This run uses the IHP SG13G2 PDK with a modified .lib file. The gates' delay, capacitance and power values were changed, so the results differ from those of the original IHP SG13G2. The other PDK files (.lef, .gds, wire RC) are unchanged.

**config.mk**
```make
export PLATFORM = ihp-sg13g2
export DESIGN_NAME = fetch_queue_ctrl
export DESIGN_NICKNAME = d
export VERILOG_FILES = /design/src/rtl/fetch_queue_ctrl.sv
export SDC_FILE = /design/constraint.sdc
export NUM_CORES = 1
export LEC_CHECK = 0
export BUFFER_PORTS_ARGS = -buffer_cell sg13g2_buf_2
export CAP_MARGIN = 20
export CORE_ASPECT_RATIO = 0.7
export CORE_MARGIN = 20
export CORE_UTILIZATION = 50
export CTS_BUF_LIST = sg13g2_buf_2 sg13g2_buf_4 sg13g2_buf_8
export CTS_CLUSTER_SIZE = 6
export DETAILED_ROUTE_END_ITERATION = 8
export HOLD_SLACK_MARGIN = 0.03
export LIB_FILES = /design/modified/sg13g2_stdcell_typ_1p20V_25C.lib
export PLACE_DENSITY = 0.7
export SLEW_MARGIN = 20
export SYNTH_ARGS = -nofsm -noshare
export SYNTH_HDL_FRONTEND = slang
export SYNTH_SLANG_ARGS = --single-unit
```
**constraint.sdc**
```tcl
create_clock -name clk -period 2.8 [get_ports clk]
set_clock_uncertainty 0.15 [all_clocks]
set_input_delay 0.14 -clock clk [delete_from_list [all_inputs] [get_ports clk]]
set_output_delay 0.14 -clock clk [all_outputs]
set_load 0.01 [all_outputs]
```
**src/rtl/fetch_queue_ctrl.sv**
```systemverilog
// Fetch-packet queue between IF and the FIFO->ID register: circular buffer of
// {inst0, inst1, pc} with first-word fall-through head and valid/ready handshakes.
`ifndef INST_NOP
`define INST_NOP 32'h0340_0000
`endif
`ifndef PC_RESET
`define PC_RESET 32'h1c00_0000
`endif

module fetch_queue_ctrl #(
    parameter int DEPTH = 8,
    parameter int PTR_W = 3
) (
    input  logic             clk,
    input  logic             rstn,
    input  logic             fifo_flush,
    input  logic             fifo_stall,
    input  logic             if_valid,
    output logic             if_ready,
    input  logic [31:0]      if_inst0,
    input  logic [31:0]      if_inst1,
    input  logic [31:0]      if_pc,
    output logic             fifo_valid,
    input  logic             fifo_ready,
    output logic [31:0]      fifo_inst0,
    output logic [31:0]      fifo_inst1,
    output logic [31:0]      fifo_pc,
    output logic             fetch_buf_empty,
    output logic             fetch_buf_full,
    output logic [PTR_W:0]   fetch_buf_count
);

    localparam logic [PTR_W:0]   FULL_CNT = (PTR_W + 1)'(DEPTH);
    localparam logic [PTR_W:0]   ZERO_CNT = (PTR_W + 1)'(0);
    localparam logic [PTR_W-1:0] PTR_ONE  = PTR_W'(1);
    localparam logic [PTR_W-1:0] PTR_ZERO = PTR_W'(0);

    logic [95:0]      storage_r [DEPTH];
    logic [PTR_W-1:0] wr_ptr_r;
    logic [PTR_W-1:0] rd_ptr_r;
    logic [PTR_W:0]   count_r;
    logic             push_s;
    logic             pop_s;
    logic [95:0]      head_s;

    // Status, handshake gating and NOP-forced head decode.
    always_comb begin
        fetch_buf_count = count_r;
        fetch_buf_empty = (count_r == ZERO_CNT);
        fetch_buf_full  = (count_r == FULL_CNT);
        if_ready        = !fetch_buf_full;
        fifo_valid      = !fetch_buf_empty;
        push_s          = if_valid & if_ready & !fifo_flush;
        pop_s           = fifo_valid & fifo_ready & !fifo_stall & !fifo_flush;
        head_s          = storage_r[rd_ptr_r];
        if (fetch_buf_empty) begin
            fifo_inst0 = `INST_NOP;
            fifo_inst1 = `INST_NOP;
            fifo_pc    = `PC_RESET;
        end else begin
            fifo_inst0 = head_s[95:64];
            fifo_inst1 = head_s[63:32];
            fifo_pc    = head_s[31:0];
        end
    end

    // Packet storage; contents are don't-care until written, so no reset.
    always_ff @(posedge clk) begin
        if (push_s) begin
            storage_r[wr_ptr_r] <= {if_inst0, if_inst1, if_pc};
        end
    end

    // Pointer and occupancy update; flush wins over any same-cycle push/pop.
    always_ff @(posedge clk or negedge rstn) begin
        if (!rstn) begin
            wr_ptr_r <= PTR_ZERO;
            rd_ptr_r <= PTR_ZERO;
            count_r  <= ZERO_CNT;
        end else if (fifo_flush) begin
            wr_ptr_r <= PTR_ZERO;
            rd_ptr_r <= PTR_ZERO;
            count_r  <= ZERO_CNT;
        end else begin
            if (push_s) begin
                wr_ptr_r <= wr_ptr_r + PTR_ONE;
            end else begin
                wr_ptr_r <= wr_ptr_r;
            end
            if (pop_s) begin
                rd_ptr_r <= rd_ptr_r + PTR_ONE;
            end else begin
                rd_ptr_r <= rd_ptr_r;
            end
            case ({push_s, pop_s})
                2'b10:   count_r <= count_r + (PTR_W + 1)'(1);
                2'b01:   count_r <= count_r - (PTR_W + 1)'(1);
                default: count_r <= count_r;
            endcase
        end
    end

endmodule

```
**ihp-sg13g2_excerpts/config.mk**
```make
# Excerpt of ihp-sg13g2/config.mk
# The design's config.mk overrides what is set with ?=.
export DONT_USE_CELLS += \
sg13g2_lgcp_1 \
sg13g2_sighold \
sg13g2_slgcp_1 \
sg13g2_dfrbp_2
export IO_PLACER_V ?= Metal2
export IO_PLACER_H ?= Metal3
export MIN_ROUTING_LAYER    ?= Metal2
export MAX_ROUTING_LAYER    ?= Metal5
```
**ihp-sg13g2_excerpts/tech.lef**
```lef
# Excerpt of ihp-sg13g2/lef/sg13g2_tech.lef
LAYER Metal2
  TYPE ROUTING ;
  DIRECTION VERTICAL ;
  PITCH 0.48 ;
  WIDTH 0.20 ;
END Metal2
LAYER Metal3
  TYPE ROUTING ;
  DIRECTION HORIZONTAL ;
  PITCH 0.42 ;
  WIDTH 0.20 ;
END Metal3
LAYER Metal4
  TYPE ROUTING ;
  DIRECTION VERTICAL ;
  PITCH 0.48 ;
  WIDTH 0.20 ;
END Metal4
LAYER Metal5
  TYPE ROUTING ;
  DIRECTION HORIZONTAL ;
  PITCH 0.42 ;
  WIDTH 0.20 ;
END Metal5
# Excerpt of ihp-sg13g2/lef/sg13g2_stdcell.lef
SITE CoreSite
  CLASS CORE ;
  SIZE 0.48 BY 3.78 ;
END CoreSite
```
**ihp-sg13g2_excerpts/setRC.tcl**
```tcl
# Excerpt of ihp-sg13g2/setRC.tcl
# kohm/um and pF/um, for estimates until the routed wires are extracted.
set_layer_rc -layer Metal2 -resistance 2.53519E-03 -capacitance 1.69121E-04
set_layer_rc -layer Metal3 -resistance 1.54329E-03 -capacitance 1.82832E-04
set_layer_rc -layer Metal4 -resistance 6.31424E-04 -capacitance 1.66454E-04
set_layer_rc -layer Metal5 -resistance 6.84051E-04 -capacitance 8.57431E-05
set_wire_rc -signal -resistance 2.07259E-03 -capacitance 1.73072E-04
set_wire_rc -clock -resistance 2.48603E-03 -capacitance 1.44812E-04
```
**ihp-sg13g2_excerpts/modified/cells.lib**
```liberty
/* Modified .lib (not the original IHP SG13G2 values) */
/* Excerpt of the modified library that the flow read. It holds, for a selection of cell families,
   the type with the most instances after synthesis of run 1. It also covers part of the worst setup
   path after layout of run 1. Delay tables are given for some arcs of that path, cut to the rows
   and columns near its slews and loads. Where several tables fit an arc's edges, the slowest sets
   its delay; tables that set no delay on this path are left out. Further tables are examples, with
   their first few index points only. Everything else is left out. */
/* /design/modified/sg13g2_stdcell_typ_1p20V_25C.lib (modified) */
library (sg13g2_stdcell_typ_1p20V_25C) {
  delay_model : table_lookup;
  capacitive_load_unit (1,pf);
  leakage_power_unit : "1pW";
  time_unit : "1ns";
  voltage_unit : "1V";
  nom_voltage : 1.2;
  power_lut_template (POWER_7x7ds1) {
    variable_1 : input_transition_time;
    variable_2 : total_output_net_capacitance;
  }
  lu_table_template (TIMING_DELAY_7x7ds1) {
    variable_1 : input_net_transition;
    variable_2 : total_output_net_capacitance;
  }
  power_lut_template (passive_POWER_7x1ds1) {
    variable_1 : input_transition_time;
  }
  cell (sg13g2_a22oi_1) {
    area : 10.8486;
    cell_leakage_power : 73.5985;
    pin (Y) {
      direction : "output";
      function : "!((A1*A2)+(B1*B2))";
      timing () {
        related_pin : "A2";
        timing_sense : negative_unate;
        timing_type : combinational;
        when : "(A1 * B1)";
        cell_rise (TIMING_DELAY_7x7ds1) {
          index_1 ("0.0186, 0.0966");
          index_2 ("0.001, 0.0234, 0.039");
          values ( \
            "0.108663, 0.340141, 0.498506", \
            "0.161844, 0.399933, 0.559278" \
          );
        }
      }
      internal_power () {
        related_pin : "B2";
        rise_power (POWER_7x7ds1) {
          index_1 ("0.0186, 0.0966");
          index_2 ("0.001, 0.0234");
          values ( \
            "0.0027888, 0.00305214", \
            "0.00250341, 0.00280845" \
          );
        }
      }
    }
    pin (A1) {
      direction : "input";
      capacitance : 0.00397262;
    }
    pin (A2) {
      direction : "input";
      capacitance : 0.00396248;
    }
    pin (B1) {
      direction : "input";
      capacitance : 0.00388847;
    }
    pin (B2) {
      direction : "input";
      capacitance : 0.0038597;
    }
  }
  cell (sg13g2_and2_1) {
    area : 9.072;
    cell_leakage_power : 71.5572;
    pin (X) {
      direction : "output";
      function : "(A*B)";
    }
    pin (A) {
      direction : "input";
      capacitance : 0.00310192;
    }
    pin (B) {
      direction : "input";
      capacitance : 0.00309407;
    }
  }
  cell (sg13g2_and2_2) {
    area : 10.8864;
    pin (X) {
      direction : "output";
      function : "(A*B)";
      timing () {
        related_pin : "B";
        timing_sense : positive_unate;
        timing_type : combinational;
        cell_fall (TIMING_DELAY_7x7ds1) {
          index_1 ("0.0186, 0.0966");
          index_2 ("0.001, 0.0468");
          values ( \
            "0.11398, 0.212932", \
            "0.174643, 0.274923" \
          );
        }
      }
    }
    pin (A) {
      direction : "input";
      capacitance : 0.00309714;
    }
    pin (B) {
      direction : "input";
      capacitance : 0.00311493;
    }
  }
  cell (sg13g2_buf_1) {
    area : 7.2576;
    cell_leakage_power : 103.698;
    pin (X) {
      direction : "output";
      function : "A";
    }
    pin (A) {
      direction : "input";
      capacitance : 0.00248973;
    }
  }
  cell (sg13g2_buf_16) {
    area : 45.36;
    pin (X) {
      direction : "output";
      function : "A";
      timing () {
        related_pin : "A";
        timing_sense : positive_unate;
        timing_type : combinational;
        cell_fall (TIMING_DELAY_7x7ds1) {
          index_1 ("0.0186, 0.0966");
          index_2 ("0.001, 0.3744, 0.624");
          values ( \
            "0.0871096, 0.178793, 0.228131", \
            "0.138217, 0.231685, 0.280902" \
          );
        }
      }
    }
    pin (A) {
      direction : "input";
      capacitance : 0.0187549;
    }
  }
  cell (sg13g2_dfrbpq_1) {
    area : 48.9888;
    cell_leakage_power : 423.728;
    pin (Q) {
      direction : "output";
      function : "IQ";
    }
    pin (CLK) {
      direction : "input";
      capacitance : 0.00296356;
      internal_power () {
        rise_power (passive_POWER_7x1ds1) {
          index_1 ("0.0186, 0.0966, 0.174");
          values ( \
            "0.0159074, 0.0153511, 0.0153891" \
          );
        }
      }
    }
    pin (D) {
      direction : "input";
      capacitance : 0.00151899;
    }
    pin (RESET_B) {
      direction : "input";
      capacitance : 0.00544273;
    }
    ff (IQ,IQN) {
      clear : "RESET_B'";
      clocked_on : "CLK";
      next_state : "D";
    }
  }
  cell (sg13g2_dfrbpq_2) {
    area : 50.8032;
    pin (Q) {
      direction : "output";
      function : "IQ";
      timing () {
        related_pin : "CLK";
        timing_sense : non_unate;
        timing_type : rising_edge;
        cell_fall (TIMING_DELAY_7x7ds1) {
          index_1 ("0.0186, 0.0966");
          index_2 ("0.001, 0.0468, 0.078");
          values ( \
            "0.295229, 0.405629, 0.467684", \
            "0.36174, 0.472013, 0.534135" \
          );
        }
      }
    }
    pin (CLK) {
      direction : "input";
      capacitance : 0.00297359;
    }
    pin (D) {
      direction : "input";
      capacitance : 0.00152291;
    }
    pin (RESET_B) {
      direction : "input";
      capacitance : 0.00548987;
    }
    ff (IQ,IQN) {
      clear : "RESET_B'";
      clocked_on : "CLK";
      next_state : "D";
    }
  }
  cell (sg13g2_inv_1) {
    area : 5.4432;
    cell_leakage_power : 37.8019;
    pin (Y) {
      direction : "output";
      function : "!(A)";
    }
    pin (A) {
      direction : "input";
      capacitance : 0.00272408;
    }
  }
  cell (sg13g2_inv_2) {
    area : 7.2576;
    pin (Y) {
      direction : "output";
      function : "!(A)";
      timing () {
        related_pin : "A";
        timing_sense : negative_unate;
        timing_type : combinational;
        cell_fall (TIMING_DELAY_7x7ds1) {
          index_1 ("0.174, 0.3294");
          index_2 ("0.001, 0.0468, 0.078");
          values ( \
            "0.0584286, 0.205618, 0.266032", \
            "0.0733486, 0.274551, 0.352258" \
          );
        }
      }
    }
    pin (A) {
      direction : "input";
      capacitance : 0.00539114;
    }
  }
  cell (sg13g2_mux2_1) {
    area : 18.144;
    cell_leakage_power : 199.535;
    pin (X) {
      direction : "output";
      function : "(!S*A0)+(S*A1)";
      timing () {
        related_pin : "A0";
        timing_sense : positive_unate;
        timing_type : combinational;
        cell_rise (TIMING_DELAY_7x7ds1) {
          index_1 ("0.0186, 0.0966, 0.174");
          index_2 ("0.001, 0.0234");
          values ( \
            "0.0793178, 0.150218", \
            "0.114972, 0.186207", \
            "0.139235, 0.211366" \
          );
        }
      }
      internal_power () {
        related_pin : "S";
        rise_power (POWER_7x7ds1) {
          index_1 ("0.0186, 0.0966, 0.174");
          index_2 ("0.001, 0.0234");
          values ( \
            "0.0111644, 0.0116326", \
            "0.0110521, 0.0114965", \
            "0.0110137, 0.011371" \
          );
        }
      }
    }
    pin (A0) {
      direction : "input";
      capacitance : 0.00367033;
    }
    pin (A1) {
      direction : "input";
      capacitance : 0.00380769;
    }
    pin (S) {
      direction : "input";
      capacitance : 0.00666641;
    }
  }
  cell (sg13g2_nand2b_1) {
    area : 9.072;
    cell_leakage_power : 64.309;
    pin (Y) {
      direction : "output";
      function : "!(!A_N*B)";
      timing () {
        related_pin : "A_N";
        timing_sense : positive_unate;
        timing_type : combinational;
        cell_rise (TIMING_DELAY_7x7ds1) {
          index_1 ("0.0186, 0.0966");
          index_2 ("0.001, 0.0234, 0.039");
          values ( \
            "0.09272, 0.209262, 0.28673", \
            "0.152085, 0.269643, 0.347444" \
          );
        }
      }
    }
    pin (A_N) {
      direction : "input";
      capacitance : 0.00204038;
    }
    pin (B) {
      direction : "input";
      capacitance : 0.00275309;
    }
  }
  cell (sg13g2_nor2_1) {
    area : 7.2576;
    cell_leakage_power : 67.9973;
    pin (Y) {
      direction : "output";
      function : "!(A+B)";
    }
    pin (A) {
      direction : "input";
      capacitance : 0.00301027;
    }
    pin (B) {
      direction : "input";
      capacitance : 0.00288987;
    }
  }
  cell (sg13g2_nor4_2) {
    area : 21.7728;
    pin (Y) {
      direction : "output";
      function : "!(A+B+C+D)";
      timing () {
        related_pin : "A";
        timing_sense : negative_unate;
        timing_type : combinational;
        cell_rise (TIMING_DELAY_7x7ds1) {
          index_1 ("0.0186, 0.0966, 0.174");
          index_2 ("0.001, 0.0468, 0.078");
          values ( \
            "0.15791, 0.548282, 0.810101", \
            "0.194057, 0.58521, 0.84797", \
            "0.217706, 0.612949, 0.876007" \
          );
        }
      }
    }
    pin (A) {
      direction : "input";
      capacitance : 0.00570129;
    }
    pin (B) {
      direction : "input";
      capacitance : 0.00565999;
    }
    pin (C) {
      direction : "input";
      capacitance : 0.00561534;
    }
    pin (D) {
      direction : "input";
      capacitance : 0.00547863;
    }
  }
  cell (sg13g2_o21ai_1) {
    area : 9.072;
    cell_leakage_power : 74.7176;
    pin (Y) {
      direction : "output";
      function : "!((A1+A2)*B1)";
      timing () {
        related_pin : "A1";
        timing_sense : negative_unate;
        timing_type : combinational;
        cell_rise (TIMING_DELAY_7x7ds1) {
          index_1 ("0.0186, 0.0966");
          index_2 ("0.001, 0.0234, 0.039");
          values ( \
            "0.112294, 0.375693, 0.556053", \
            "0.160185, 0.430134, 0.610969" \
          );
        }
      }
    }
    pin (A1) {
      direction : "input";
      capacitance : 0.00438302;
    }
    pin (A2) {
      direction : "input";
      capacitance : 0.00434278;
    }
    pin (B1) {
      direction : "input";
      capacitance : 0.00417252;
    }
  }
  cell (sg13g2_or3_1) {
    area : 12.7008;
    cell_leakage_power : 75.5923;
    pin (X) {
      direction : "output";
      function : "(A+B+C)";
      timing () {
        related_pin : "A";
        timing_sense : positive_unate;
        timing_type : combinational;
        cell_rise (TIMING_DELAY_7x7ds1) {
          index_1 ("0.0186, 0.0966, 0.174");
          index_2 ("0.001, 0.0234");
          values ( \
            "0.0994169, 0.203583", \
            "0.162381, 0.267155", \
            "0.205188, 0.311644" \
          );
        }
      }
    }
    pin (A) {
      direction : "input";
      capacitance : 0.00274988;
    }
    pin (B) {
      direction : "input";
      capacitance : 0.00267929;
    }
    pin (C) {
      direction : "input";
      capacitance : 0.00254726;
    }
  }
  cell (sg13g2_tiehi) {
    area : 7.2576;
    cell_leakage_power : 41.8076;
    pin (L_HI) {
      direction : "output";
      function : "1";
    }
  }
  cell (sg13g2_xnor2_1) {
    area : 14.5152;
    cell_leakage_power : 200.61;
    pin (Y) {
      direction : "output";
      function : "!(A^B)";
      timing () {
        related_pin : "A";
        timing_sense : non_unate;
        timing_type : combinational;
        cell_rise (TIMING_DELAY_7x7ds1) {
          index_1 ("0.0186, 0.0966");
          index_2 ("0.001, 0.0234");
          values ( \
            "0.0930173, 0.31877", \
            "0.140114, 0.373777" \
          );
        }
      }
    }
    pin (A) {
      direction : "input";
      capacitance : 0.00528448;
    }
    pin (B) {
      direction : "input";
      capacitance : 0.00478301;
    }
  }
}
```
# results with the modified .lib
# [The excerpt's cells in the synthesized netlist of run 1]
[synth_cell_usage] cell_type="dfrbpq_1" n=778 total_area_um2=38113.3
[synth_cell_usage] cell_type="mux2_1" n=768 total_area_um2=13934.6
[synth_cell_usage] cell_type="buf_1" n=124 total_area_um2=899.9
[synth_cell_usage] cell_type="a22oi_1" n=106 total_area_um2=1150.0
[synth_cell_usage] cell_type="inv_1" n=95 total_area_um2=517.1
[synth_cell_usage] cell_type="nand2b_1" n=40 total_area_um2=362.9
[synth_cell_usage] cell_type="o21ai_1" n=39 total_area_um2=353.8
[synth_cell_usage] cell_type="buf_16" n=24 total_area_um2=1088.6
[synth_cell_usage] cell_type="nor2_1" n=11 total_area_um2=79.8
[synth_cell_usage] cell_type="nor4_2" n=8 total_area_um2=174.2
[synth_cell_usage] cell_type="xnor2_1" n=4 total_area_um2=58.1
[synth_cell_usage] cell_type="or3_1" n=3 total_area_um2=38.1
[synth_cell_usage] cell_type="and2_1" n=3 total_area_um2=27.2
[synth_cell_usage] cell_type="inv_2" n=1 total_area_um2=7.3
[synth_cell_usage] cell_type="tiehi" n=1 total_area_um2=7.3
[synth_cell_usage] cell_type="types not in the excerpt (18)" n=337 total_area_um2=9086.5
[synth_cell_usage] cell_type="total" n=2342 total_area_um2=65898.6

# [Worst setup path after layout of run 1, arc by arc]
# Extracted parasitics: loads include the wires, and delays are computed at the effective capacitance, not at the whole load.
[layout_path_start] path_kind="register -> output" launch_clock_arrival_ns=0.6711
[layout_path_arcs] cell_type="dfrbpq_2" pins="CLK to Q" edges="rise to fall" wire_delay_in_ns=0.0000 input_slew_ns=0.0391 output_load_pF=0.0116 arc_delay_ns=0.3382
[layout_path_arcs] cell_type="nor4_2" pins="A to Y" edges="fall to rise" wire_delay_in_ns=0.0002 input_slew_ns=0.0553 output_load_pF=0.0170 arc_delay_ns=0.3114
[layout_path_arcs] cell_type="inv_2" pins="A to Y" edges="rise to fall" wire_delay_in_ns=0.0002 input_slew_ns=0.2854 output_load_pF=0.0071 arc_delay_ns=0.0939
[layout_path_arcs] cell_type="and2_2" pins="B to X" edges="fall to fall" wire_delay_in_ns=0.0000 input_slew_ns=0.0720 output_load_pF=0.0429 arc_delay_ns=0.2464
[layout_path_arcs] cell_type="buf_8" pins="A to X" edges="fall to fall" wire_delay_in_ns=0.0004 input_slew_ns=0.1240 output_load_pF=0.0597 arc_delay_ns=0.1781
[layout_path_arcs] cell_type="buf_8" pins="A to X" edges="fall to fall" wire_delay_in_ns=0.0037 input_slew_ns=0.0555 output_load_pF=0.0228 arc_delay_ns=0.1218
[layout_path_arcs] cell_type="buf_16" pins="A to X" edges="fall to fall" wire_delay_in_ns=0.0005 input_slew_ns=0.0344 output_load_pF=0.0656 arc_delay_ns=0.1126
[layout_path_arcs] cell_type="a22oi_1" pins="A2 to Y" edges="fall to rise" wire_delay_in_ns=0.0023 input_slew_ns=0.0386 output_load_pF=0.0114 arc_delay_ns=0.2303
[layout_path_arcs] cell_type="inv_1" pins="A to Y" edges="rise to fall" wire_delay_in_ns=0.0002 input_slew_ns=0.2334 output_load_pF=0.0042 arc_delay_ns=0.0984
[layout_path_arcs] cell_type="buf_2" pins="A to X" edges="fall to fall" wire_delay_in_ns=0.0000 input_slew_ns=0.0715 output_load_pF=0.0132 arc_delay_ns=0.1410
[layout_capture] arrival_time_ns=2.5512 required_ns=2.5100 slack_ns=-0.0412

# results with the modified .lib
==> results.md, run 1 <==
- Status: finished with violations
- Failing checks: max-fanout violations, negative setup slack
- WL/cell: 33.8 um
- RSZ-0062 raised after global routing: yes
- PwrDens: 474 nW/um^2
- DRT Pass-1 Iters: 4
- Dominant cell type by area after synthesis: dfrbpq_1
- Reported leakage power: 2810 nW
- Final Instance Count excl. Fillers: 3660
- Slew Limit Fails: 0
- R2R Path End: storage_r[0][27]
- CP Cell Sequence: nor4_2 > inv_2 > and2_2 > buf_8 > buf_8 > buf_16 > a22oi_1 > inv_1 > buf_2
- Pwr Total: 38.4 mW
- Initial antenna violation count: 0
- CTS tree: built
- Global route overflow: 0
- Library cells used by synthesis: 33
- Root buf cell: buf_8
- Synth top area cells: dfrbpq_1 58%, mux2_1 21%, mux4_1 10%
- Largest net degree at the start of global routing: 17
- Die ar.: 163000 um^2
- Largest stage delay on the critical path: 0.34 ns
- Hold Path Class: input pin to flop
- Fmax achieved: 352 MHz
- Synth Instances: 2342
- IO Port Bufs: 205
- Fraction of layout cells with a size suffix above 1: 18.1%
- Hold Path End: fetch_buf_count[2]
- Startpoint Class: flop
- Critical setup path kind: flop to primary output
- Most common cell type on the critical path: buf_8
- Initial core utilization: 50.9%
- Clk slew on worst S/H paths: 0.04 ns
- Area of the multi-input gates: 23300 um^2
- Vias in the first global route: 24187
- Slew HR: 79.2%
- TritonCTS Buffers: 179
- Pre-CTS setup slack: 0.121 ns
- Worst path slowest cell: dfrbpq_2
- Layout Area Growth over Synthesis: 23.0%
- Synth Warn #: 1
- Top-area cell type share of the netlist area: 57.8%
- Max clock buf depth: 4
- First-pass GRT wire length: 186 mm
- Max-fanout violation count: 1
- CTS H-Tree Depth: 5
- Setup WS post-layout: -0.0412 ns
- Reg2Reg Depth: 8
- HPWL after detailed placement: 89.6 mm
- Slew @ Worst Pin: 0.522 ns
- Final net count: 3761
- Worst path arrival time: 2.55 ns
- Iteration-0 DRC Markers: 834
- Commonest cells post-synth: 778 x dfrbpq_1, 768 x mux2_1, 174 x mux4_1
- Post-Synthesis Cell Area: 65900 um^2
- Worst-skew pair later-pin latency: 0.68 ns
- Seq/Total Area, Yosys: 57.8%
- Vias per std cell: 5.90
- Yosys reg bits: 778
- Worst vdd ir: 7.96 mV
- Worst Setup End Kind: primary output
- Row Count: 79
- FF-to-FF setup slack: 0.06 ns
- GRT Total Usage: 9.69%
- I/O Pins: 206
- Prevailing post-synth register cell: dfrbpq_1
- Clk sinks: 778
- Final antenna-violating net count: 0
- Top-count cell post-synth: dfrbpq_1
- Reg area: 38100 um^2
- Final hold viol count: 0
- Fill count: 5787
- Area of the core: 129000 um^2
- Die W: 474 um
- Min-delay src: fifo_ready
- WL final: 124 mm
- Worst Path Required: 2.51 ns
- Dpl cells: 3327
- Fin crit period: 2.84 ns
- Max_cap viols: 0
- Die height: 344 um
- Vias: 21585
- Period utilization: 101%
- Tap Cells: 0
- Antenna cells: 0
- Endpoints failing setup: 10
- Synthesized area per cell: 28.1 um^2
- CP Max Fanout: 8
- GPL Wtd Cong: 0.479
- DR DRC count: 0
- Startpoint of the worst register-to-register path: fetch_buf_count[0]
- Hold Path Depth: 5
routing by layer:
layer	track usage, %	up-vias	wire, um
Metal2	23.3	10117	66800
Metal1	-	11214	-
Metal4	0.113	0	1680
Metal3	16.0	254	55300
Metal5	0	-	0
logic make-up after synthesis:
| group | after synthesis | share of synthesized area [%] |
|---|---|---|
| flip-flops | 778 | 57.8 |
| multiplexers | 942 | 31.2 |
| buffers and inverters | 368 | 6.89 |
| AO/OA/AOI/OAI | 166 | 2.65 |
| other | 1 | 0.0110 |
| AND/OR/NAND/NOR | 83 | 1.32 |
| XOR/XNOR | 4 | 0.0881 |
cells in the final DEF (no fill, tap or decap), types with 5 or more instances in the layout:
master	n
buf_2	274
tiehi	768
a22oi_1	106
inv_1	94
a21o_2	7
buf_4	38
a21o_1	5
a21oi_1	8
buf_1	92
nand2b_1	40
dfrbpq_1	772
o21ai_1	39
buf_8	285
mux4_1	174
nor2_1	8
buf_16	33
nor4_2	8
mux2_1	768
dlygate4sd3_1	100
dfrbpq_2	6
final cells by class:
cell class              instances  area share, %
flip-flops and latches        778           47.0
multi-input cells            1195           28.7
repair buffers                641           11.5
tie cells                     768           6.88
clock buffers                 181           5.27
inverters                      96          0.649
clock inverters                 1        0.00895
through the flow:
stage | utilization, % | TNS [ns] | instance area, um^2 | hold WS [ns]
after floorplan | - | 0 | 71500 | 0.162
after global placement | 55.9 | 0 | 72400 | 0.288
after detailed placement | 55.9 | 0 | 72400 | 0.288
after CTS | 62.0 | -2.77 | 80300 | 0.0632
after global routing | 62.6 | -18.40 | 81100 | 0.0917
final | 62.6 | -0.188 | 81100 | 0.126
worst max-delay path: cells and delay by family, from the launching register on:
family	cells	cell delay (ns)
AOI/OAI and AO/OA	1	0.23
buffers and inverters	6	0.74
DFF	1	0.34
and+or+nand+nor	2	0.56
power by group:
part	switching (mW)	total (mW)	internal, mW
registers	0.835	26.2	25.4
logic	1.32	3.72	2.41
clock network	3.28	8.50	5.22
total	5.43	38.4	33.0
registers in the layout (all words and copies together), names as in the netlist:
name             cells
wr_ptr_r             3
storage_r          768
rd_ptr_r             3
fetch_buf_count      4
how the worst max path moves through the flow:
stage | from | end | slack, ns | depth (start not counted)
after floorplan | fetch_buf_count[1] | storage_r[3][66] | 0.50 | 9
after global placement | fetch_buf_count[0] | fifo_pc[11] | 0.17 | 8
after detailed placement | fetch_buf_count[0] | fifo_pc[11] | 0.12 | 8
after CTS | fetch_buf_count[0] | fifo_pc[29] | -0.14 | 7
after global routing | fetch_buf_count[0] | fifo_pc[11] | -0.33 | 8
final | fetch_buf_count[0] | fifo_pc[20] | -0.04 | 9
timing repair:
item | in CTS | in global routing
gates resized for setup | 260 | 53
gates cloned | 0 | 0
endpoints found under the setup margin | 96 | 153
pin swaps | 51 | 47
setup buffers | 33 | 21
hold buffers | 100 | 0
endpoints found under the hold margin | 781 | 0
No activity file was read; power rests on OpenSTA's default activity.
==> run 2, diff against run 1 <==
--- a/config.mk
+++ b/config.mk
@@ -7,12 +7,13 @@
 export LEC_CHECK = 0
 export BUFFER_PORTS_ARGS = -buffer_cell sg13g2_buf_2
 export CAP_MARGIN = 20
-export CORE_ASPECT_RATIO = 0.7
+export CORE_ASPECT_RATIO = 1.4
 export CORE_MARGIN = 20
 export CORE_UTILIZATION = 50
 export CTS_BUF_LIST = sg13g2_buf_2 sg13g2_buf_4 sg13g2_buf_8
 export CTS_CLUSTER_SIZE = 6
 export DETAILED_ROUTE_END_ITERATION = 8
+export GPL_TIMING_DRIVEN = 1
 export HOLD_SLACK_MARGIN = 0.03
 export LIB_FILES = /design/modified/sg13g2_stdcell_typ_1p20V_25C.lib
 export PLACE_DENSITY = 0.7
==> constraint.sdc (replaced) <==
create_clock -name clk -period 2.9 [get_ports clk]
set_clock_uncertainty 0.15 [all_clocks]
set_input_delay 0.145 -clock clk [delete_from_list [all_inputs] [get_ports clk]]
set_output_delay 0.145 -clock clk [all_outputs]
set_load 0.01 [all_outputs]
# results with the modified .lib
==> results.md, run 2 (same netlist as run 1, synthesis figures left out) <==
- Status: finished with violations
- Failing checks: max-fanout violations
- Max_cap viols: 0 (unchanged)
- First-pass GRT wire length: 182 mm (-2.1%)
- Max reg flops: 768 (unchanged)
- Fraction of layout cells with a size suffix above 1: 17.1% (-1.0 points)
- DRT Pass-1 Iters: 5 (+1)
- Iteration-0 DRC Markers: 812 (-2.6%)
- Clk slew on worst S/H paths: 0.04 ns (about the same)
- RSZ-0062 raised after global routing: yes
- Worst path arrival time: 2.56 ns (about the same)
- Commonest non-fill, non-tap cell in the layout: dfrbpq_1
- GR Util Metal3: 15.2% (-0.80 points)
- Grt peak-use layer: Metal2
- Worst-skew pair later-pin latency: 0.67 ns (about the same)
- Tap Cells: 0 (unchanged)
- CTS H-Tree Depth: 5 (unchanged)
- Slew Limit Fails: 0 (unchanged)
- Worst Setup End Kind: primary output
- Hold Path Depth: 3 (-2)
- Antenna cells: 0 (unchanged)
- Fill count: 6039 (+4.4%)
- R2R Path End: storage_r[2][63]
- Pwr Total: 36.9 mW (-3.8%)
- Vias in the first global route: 23926 (-1.1%)
- Slew HR: 81.8% (+2.6 points)
- WL/cell: 33.2 um (-1.8%)
- Commonest cells after routing, fill and taps aside: 771 x dfrbpq_1, 768 x mux2_1, 768 x tiehi, 293 x buf_2, 244 x buf_8
- CTS tree: built
- Area of the multi-input gates: 23200 um^2 (-0.10%)
- Routing usage on Metal4: 0.118% (+0.0054 points)
- Min-delay src: fifo_flush
- Reg2Reg Depth: 7 (-1)
- Startpoint Class: flop
- Die W: 347 um (-27%)
- Root buf cell: buf_8
- Layout Area Growth over Synthesis: 20.3%
- DR DRC count: 0 (unchanged)
- Max clock buf depth: 4 (unchanged)
- Dpl cells: 3313 (-0.42%)
- PwrDens: 466 nW/um^2 (-1.6%)
- Row Count: 112 (+42%)
- Worst Path Required: 2.61 ns (+0.10 ns)
- TritonCTS Buffers: 179 (unchanged)
- Final antenna-violating net count: 0 (unchanged)
- Fin crit period: 2.85 ns
- Reg with most FFs: storage_r
- WL final: 120 mm (-3.0%)
- Die height: 470 um (+37%)
- Initial core utilization: 50.8% (-0.085 points)
- Reported leakage power: 2830 nW (+0.64%)
- Initial antenna violation count: 0 (unchanged)
- Final net count: 3717 (-1.2%)
- Period utilization: 98.3%
- HPWL after detailed placement: 88.6 mm (-1.1%)
- Global route overflow: 0 (unchanged)
- Vias: 21195 (-1.8%)
- Final hold viol count: 0 (unchanged)
- Slew @ Worst Pin: 0.456 ns (-0.0660 ns)
- Reg area: 38100 um^2 (about the same)
- Area of the core: 130000 um^2 (+0.17%)
- Largest net degree at the start of global routing: 17 (unchanged)
- Endpoints failing setup: 0 (-10)
- CP Max Fanout: 7 (-1)
- Startpoint of the worst register-to-register path: fetch_buf_count[2]
- Metal2 Track Usage GR: 23.4% (+0.12 points)
- Die ar.: 163000 um^2 (about the same)
- IO Port Bufs: 205 (unchanged)
- I/O Pins: 206 (unchanged)
- Vias per std cell: 5.86 (-0.61%)
- Max-fanout violation count: 1 (unchanged)
- Hold Path Class: input pin to flop
- Worst vdd ir: 6.60 mV (-17%)
- Hold Path End: fetch_buf_count[2]
- GPL Wtd Cong: 0.529 (+10%)
- Fmax achieved: 351 MHz
- Critical setup path kind: flop to primary output
- FF-to-FF setup slack: 0.13 ns (+0.07 ns)
- GRT Total Usage: 9.49% (-0.19 points)
- Final Instance Count excl. Fillers: 3616 (-1.2%)
- Clk sinks: 778 (unchanged)
## run 2: area by class of cell
type	instances	area share (%)
flip-flops and latches	778	48.1
multi-input cells	1195	29.3
clock buffers	181	5.38
tie cells	768	7.03
clock inverters	1	0.00915
repair buffers	597	9.51
inverters	96	0.670
## run 2: critical path, cell delays in order, from the launching register on
cell and delay (ns):
dfrbpq_2 0.34, nor4_2 0.27, inv_2 0.09, and2_2 0.27, buf_8 0.21, buf_16 0.13, buf_16 0.11, a22oi_1 0.18
inv_1 0.12, buf_2 0.15
## run 2: metal layers
layer | routed length [um] | vias to the layer above | part of all wire, %
Metal2 | 66200 | 9874 | 55
Metal3 | 52500 | 203 | 44
Metal1 | - | 11118 | -
Metal5 | 0 | - | 0
Metal4 | 1370 | 0 | 1.1
## run 2: how the worst max path moves through the flow
stage,startpoint,to,depth (start not counted)
final,fetch_buf_count[2],fifo_inst1[0],9
after global routing,fetch_buf_count[3],fifo_pc[14],8
after CTS,fetch_buf_count[3],fifo_inst1[28],7
after detailed placement,fetch_buf_count[2],storage_r[6][15],6
after global placement,fetch_buf_count[2],storage_r[2][70],6
after floorplan,fetch_buf_count[1],storage_r[3][66],9
## run 2: stage by stage
step           utilization [%]  TNS, ns  setup slack (ns)  area (um^2)  hold WS (ns)
4_1_cts                   60.5    -1.44           -0.0728        78500        0.0985
3_5_place_dp              55.7        0             0.207        72200         0.260
2_1_floorplan                -        0             0.600        71500         0.167
6_report                  61.2        0            0.0494        79300         0.198
5_1_grt                   61.2   -10.65            -0.216        79300        0.0985
3_3_place_gp              55.7        0             0.242        72200         0.235
## run 2: power by group
group | switching, mW | internal [mW]
combinational | 1.23 | 2.26
clock | 3.14 | 5.04
sequential | 0.803 | 24.5
total | 5.17 | 31.8
## run 2: timing repair
action	CTS	global route
hold buffers	100	0
pin swaps	12	36
setup buffers	9	15
endpoints found under the setup margin	96	110
gates resized for setup	75	83
endpoints found under the hold margin	781	0
==> run 3, diff against run 2 <==
==> constraint.sdc (replaced) <==
create_clock -name clk -period 3.31 [get_ports clk]
set_clock_uncertainty 0.15 [all_clocks]
set_input_delay 0.1655 -clock clk [delete_from_list [all_inputs] [get_ports clk]]
set_output_delay 0.1655 -clock clk [all_outputs]
set_load 0.01 [all_outputs]
# results with the modified .lib
==> results.md, run 3 (same netlist as run 1, synthesis figures left out) <==
- Worst-skew pair later-pin latency: 0.66 ns (about the same)
- Clock Power Share: 22.2% (about the same)
- Period utilization: 93.9%
- Die ar.: 163000 um^2 (unchanged)
- Initial antenna violation count: 0 (unchanged)
- CTS tree: built
- Largest stage delay on the critical path: 0.43 ns (+0.09 ns)
- Failing checks: max-fanout violations
- Clk sinks: 778 (unchanged)
- Largest net degree at the start of global routing: 17 (unchanged)
- Part of the power in registers: 68.5% (about the same)
- Slew @ Worst Pin: 0.553 ns (+0.0975 ns)
- Crit path buf inv count: 4 (-2)
- GPL Wtd Cong: 0.529 (about the same)
- CP Max Fanout: 8 (+1)
- Final Instance Count excl. Fillers: 3611 (-0.14%)
- Global route overflow: 0 (unchanged)
- Commonest non-fill, non-tap cell in the layout: dfrbpq_1
- Largest delay share family, worst path: buffers and inverters
- Row Count: 112 (unchanged)
- Pre-CTS setup slack: 0.263 ns (+0.0556 ns)
- Fin util: 60.1% (-1.0 points)
- Slew HR: 77.9% (-3.9 points)
- Dpl cells: 3320 (+0.21%)
- Worst vdd ir: 5.37 mV (-19%)
- Die height: 470 um (unchanged)
- PwrDens: 415 nW/um^2 (-11%)
- Worst Setup End Kind: primary output
- Fraction of layout cells with a size suffix above 1: 15.2% (-1.9 points)
- Clk slew on worst S/H paths: 0.04 ns (about the same)
- I/O Pins: 206 (unchanged)
- Vias per std cell: 5.88 (+0.38%)
- First-pass GRT wire length: 185 mm (+1.7%)
- Startpoint Class: flop
- Initial core utilization: 50.8% (unchanged)
- Switching part of the total: 14.1% (+0.081 points)
- WL final: 122 mm (+1.8%)
- Reg with most FFs: storage_r
- Endpoints failing setup: 0 (unchanged)
- Logic pwr share: 9.3% (-0.2 points)
- WL/cell: 33.8 um (+1.9%)
- Setup WS post-layout: 0.203 ns (+0.154 ns)
- Antenna cells: 0 (unchanged)
- Status: finished with violations
- NetSw: 4.55 mW (-12%)
- CP Cell Sequence: nor4_2 > buf_2 > buf_1 > buf_1 > a21o_1 > buf_2
- Root buf cell: buf_8
- Slew Limit Fails: 0 (unchanged)
- TritonCTS Buffers: 179 (unchanged)
- Fin crit period: 3.11 ns
- Worst path slowest cell: buf_1
- Tap Cells: 0 (unchanged)
- CTS H-Tree Depth: 5 (unchanged)
- Fill count: 6181 (+2.4%)
- P_int: 27.8 mW (-13%)
- Vias: 21246 (+0.24%)
- Commonest cells after routing, fill and taps aside: 773 x dfrbpq_1, 768 x mux2_1, 768 x tiehi, 304 x buf_2, 198 x buf_8
- Area of the core: 130000 um^2 (unchanged)
- Max clock buf depth: 4 (unchanged)
- GRT Total Usage: 9.67% (+0.17 points)
- Placed instance area: 71800 um^2 (-0.59%)
- Routed wl Metal3: 53.0 mm (+1.0%)
- DR DRC count: 0 (unchanged)
- Worst Path Required: 2.99 ns (+0.38 ns)
- HPWL after detailed placement: 89.5 mm (+1.0%)
- Max_cap viols: 0 (unchanged)
- Final antenna-violating net count: 0 (unchanged)
- Critical setup path kind: flop to primary output
- DRT Pass-1 Iters: 5 (unchanged)
- Max reg flops: 768 (unchanged)
- Vias in the first global route: 23937 (+0.046%)
- Die W: 347 um (unchanged)
- Final instance area: 78000 um^2 (-1.7%)
- Fmax achieved: 322 MHz
- Reported leakage power: 2840 nW (+0.24%)
- Final hold viol count: 0 (unchanged)
- Hold Worst Slack: 0.212 ns (+0.0146 ns)
- Worst path arrival time: 2.79 ns (+0.23 ns)
- Layout Area Growth over Synthesis: 18.3%
- Hold Path Class: input pin to flop
- Iteration-0 DRC Markers: 892 (+9.9%)
- WL Metal2: 67.8 mm (+2.4%)
- IO Port Bufs: 205 (unchanged)
- Metal4 routed WL: 1.35 mm (-1.6%)
- Final net count: 3712 (-0.13%)
- Max-fanout violation count: 1 (unchanged)
[run 3: changes by cell type in the layout (fill, tap and decap cells not counted)]
cell,delta
buf_16,-11
inv_1,+4
buf_8,-46
buf_4,-18
dfrbpq_1,+2
dfrbpq_2,-2
inv_2,-4
buf_1,+59
buf_2,+11
[run 3: final timing paths]
path	cells after the start	from	end	slack [ns]
min in group asynchronous	2	rstn	wr_ptr_r[2]	0.31
max in group asynchronous	3	rstn	rd_ptr_r[1]	2.35
min reg2reg	1	storage_r[6][86]	storage_r[6][86]	0.35
min	3	fifo_flush	fetch_buf_count[1]	0.21
max	6	fetch_buf_count[2]	fifo_inst0[25]	0.20
max reg2reg	6	fetch_buf_count[0]	storage_r[5][38]	0.50
[run 3: timing repair]
item,4_1_cts,5_1_grt
resized for setup,32,25
endpoints found under the hold margin,788,0
hold buffers,100,0
pin swaps,2,6
setup buffers,4,5
setup endpoints to repair,94,82
[run 3: area by class of cell]
cell class	instances	area [um^2]	area share, %
tie	768	5570	7.15
clock buffer	181	4270	5.48
multi-input combinational	1195	23200	29.8
inverter	96	524	0.673
timing repair buffer	592	6220	7.98
sequential	778	38100	48.9
clock inverter	1	7.26	0.00931
[run 3: stage by stage]
stage,TNS [ns],power [mW]
after global placement,0,25.1
after floorplan,0,24.4
final,0,32.3
after global routing,-0.0305,33.1
after detailed placement,0,25.3
after CTS,0,32.4
[run 3: worst reg2reg max path, stage by stage, from the launching register on]
cell	delay [ns]
dfrbpq_2	0.40
nor3_2	0.14
a21o_2	0.42
nor4_2	0.48
buf_8	0.29
buf_1	0.45
mux2_1	0.26
[run 3: per-layer routing]
metal	track usage, %	vias up	share of wire [%]
Metal5	0	-	0
Metal4	0.00257	0	1.1
Metal3	15.4	241	43
Metal2	24.1	9902	56
Metal1	-	11103	-
[run 3: power groups by stage]
stage               combinational, mW  clock [mW]  sequential [mW]
CTS                              3.02        7.22             22.1
detailed placement               2.89           0             22.4
finish                           3.01        7.17             22.1
global route                     3.24        7.60             22.3
floorplan                        2.32           0             22.1
global placement                 2.85           0             22.3
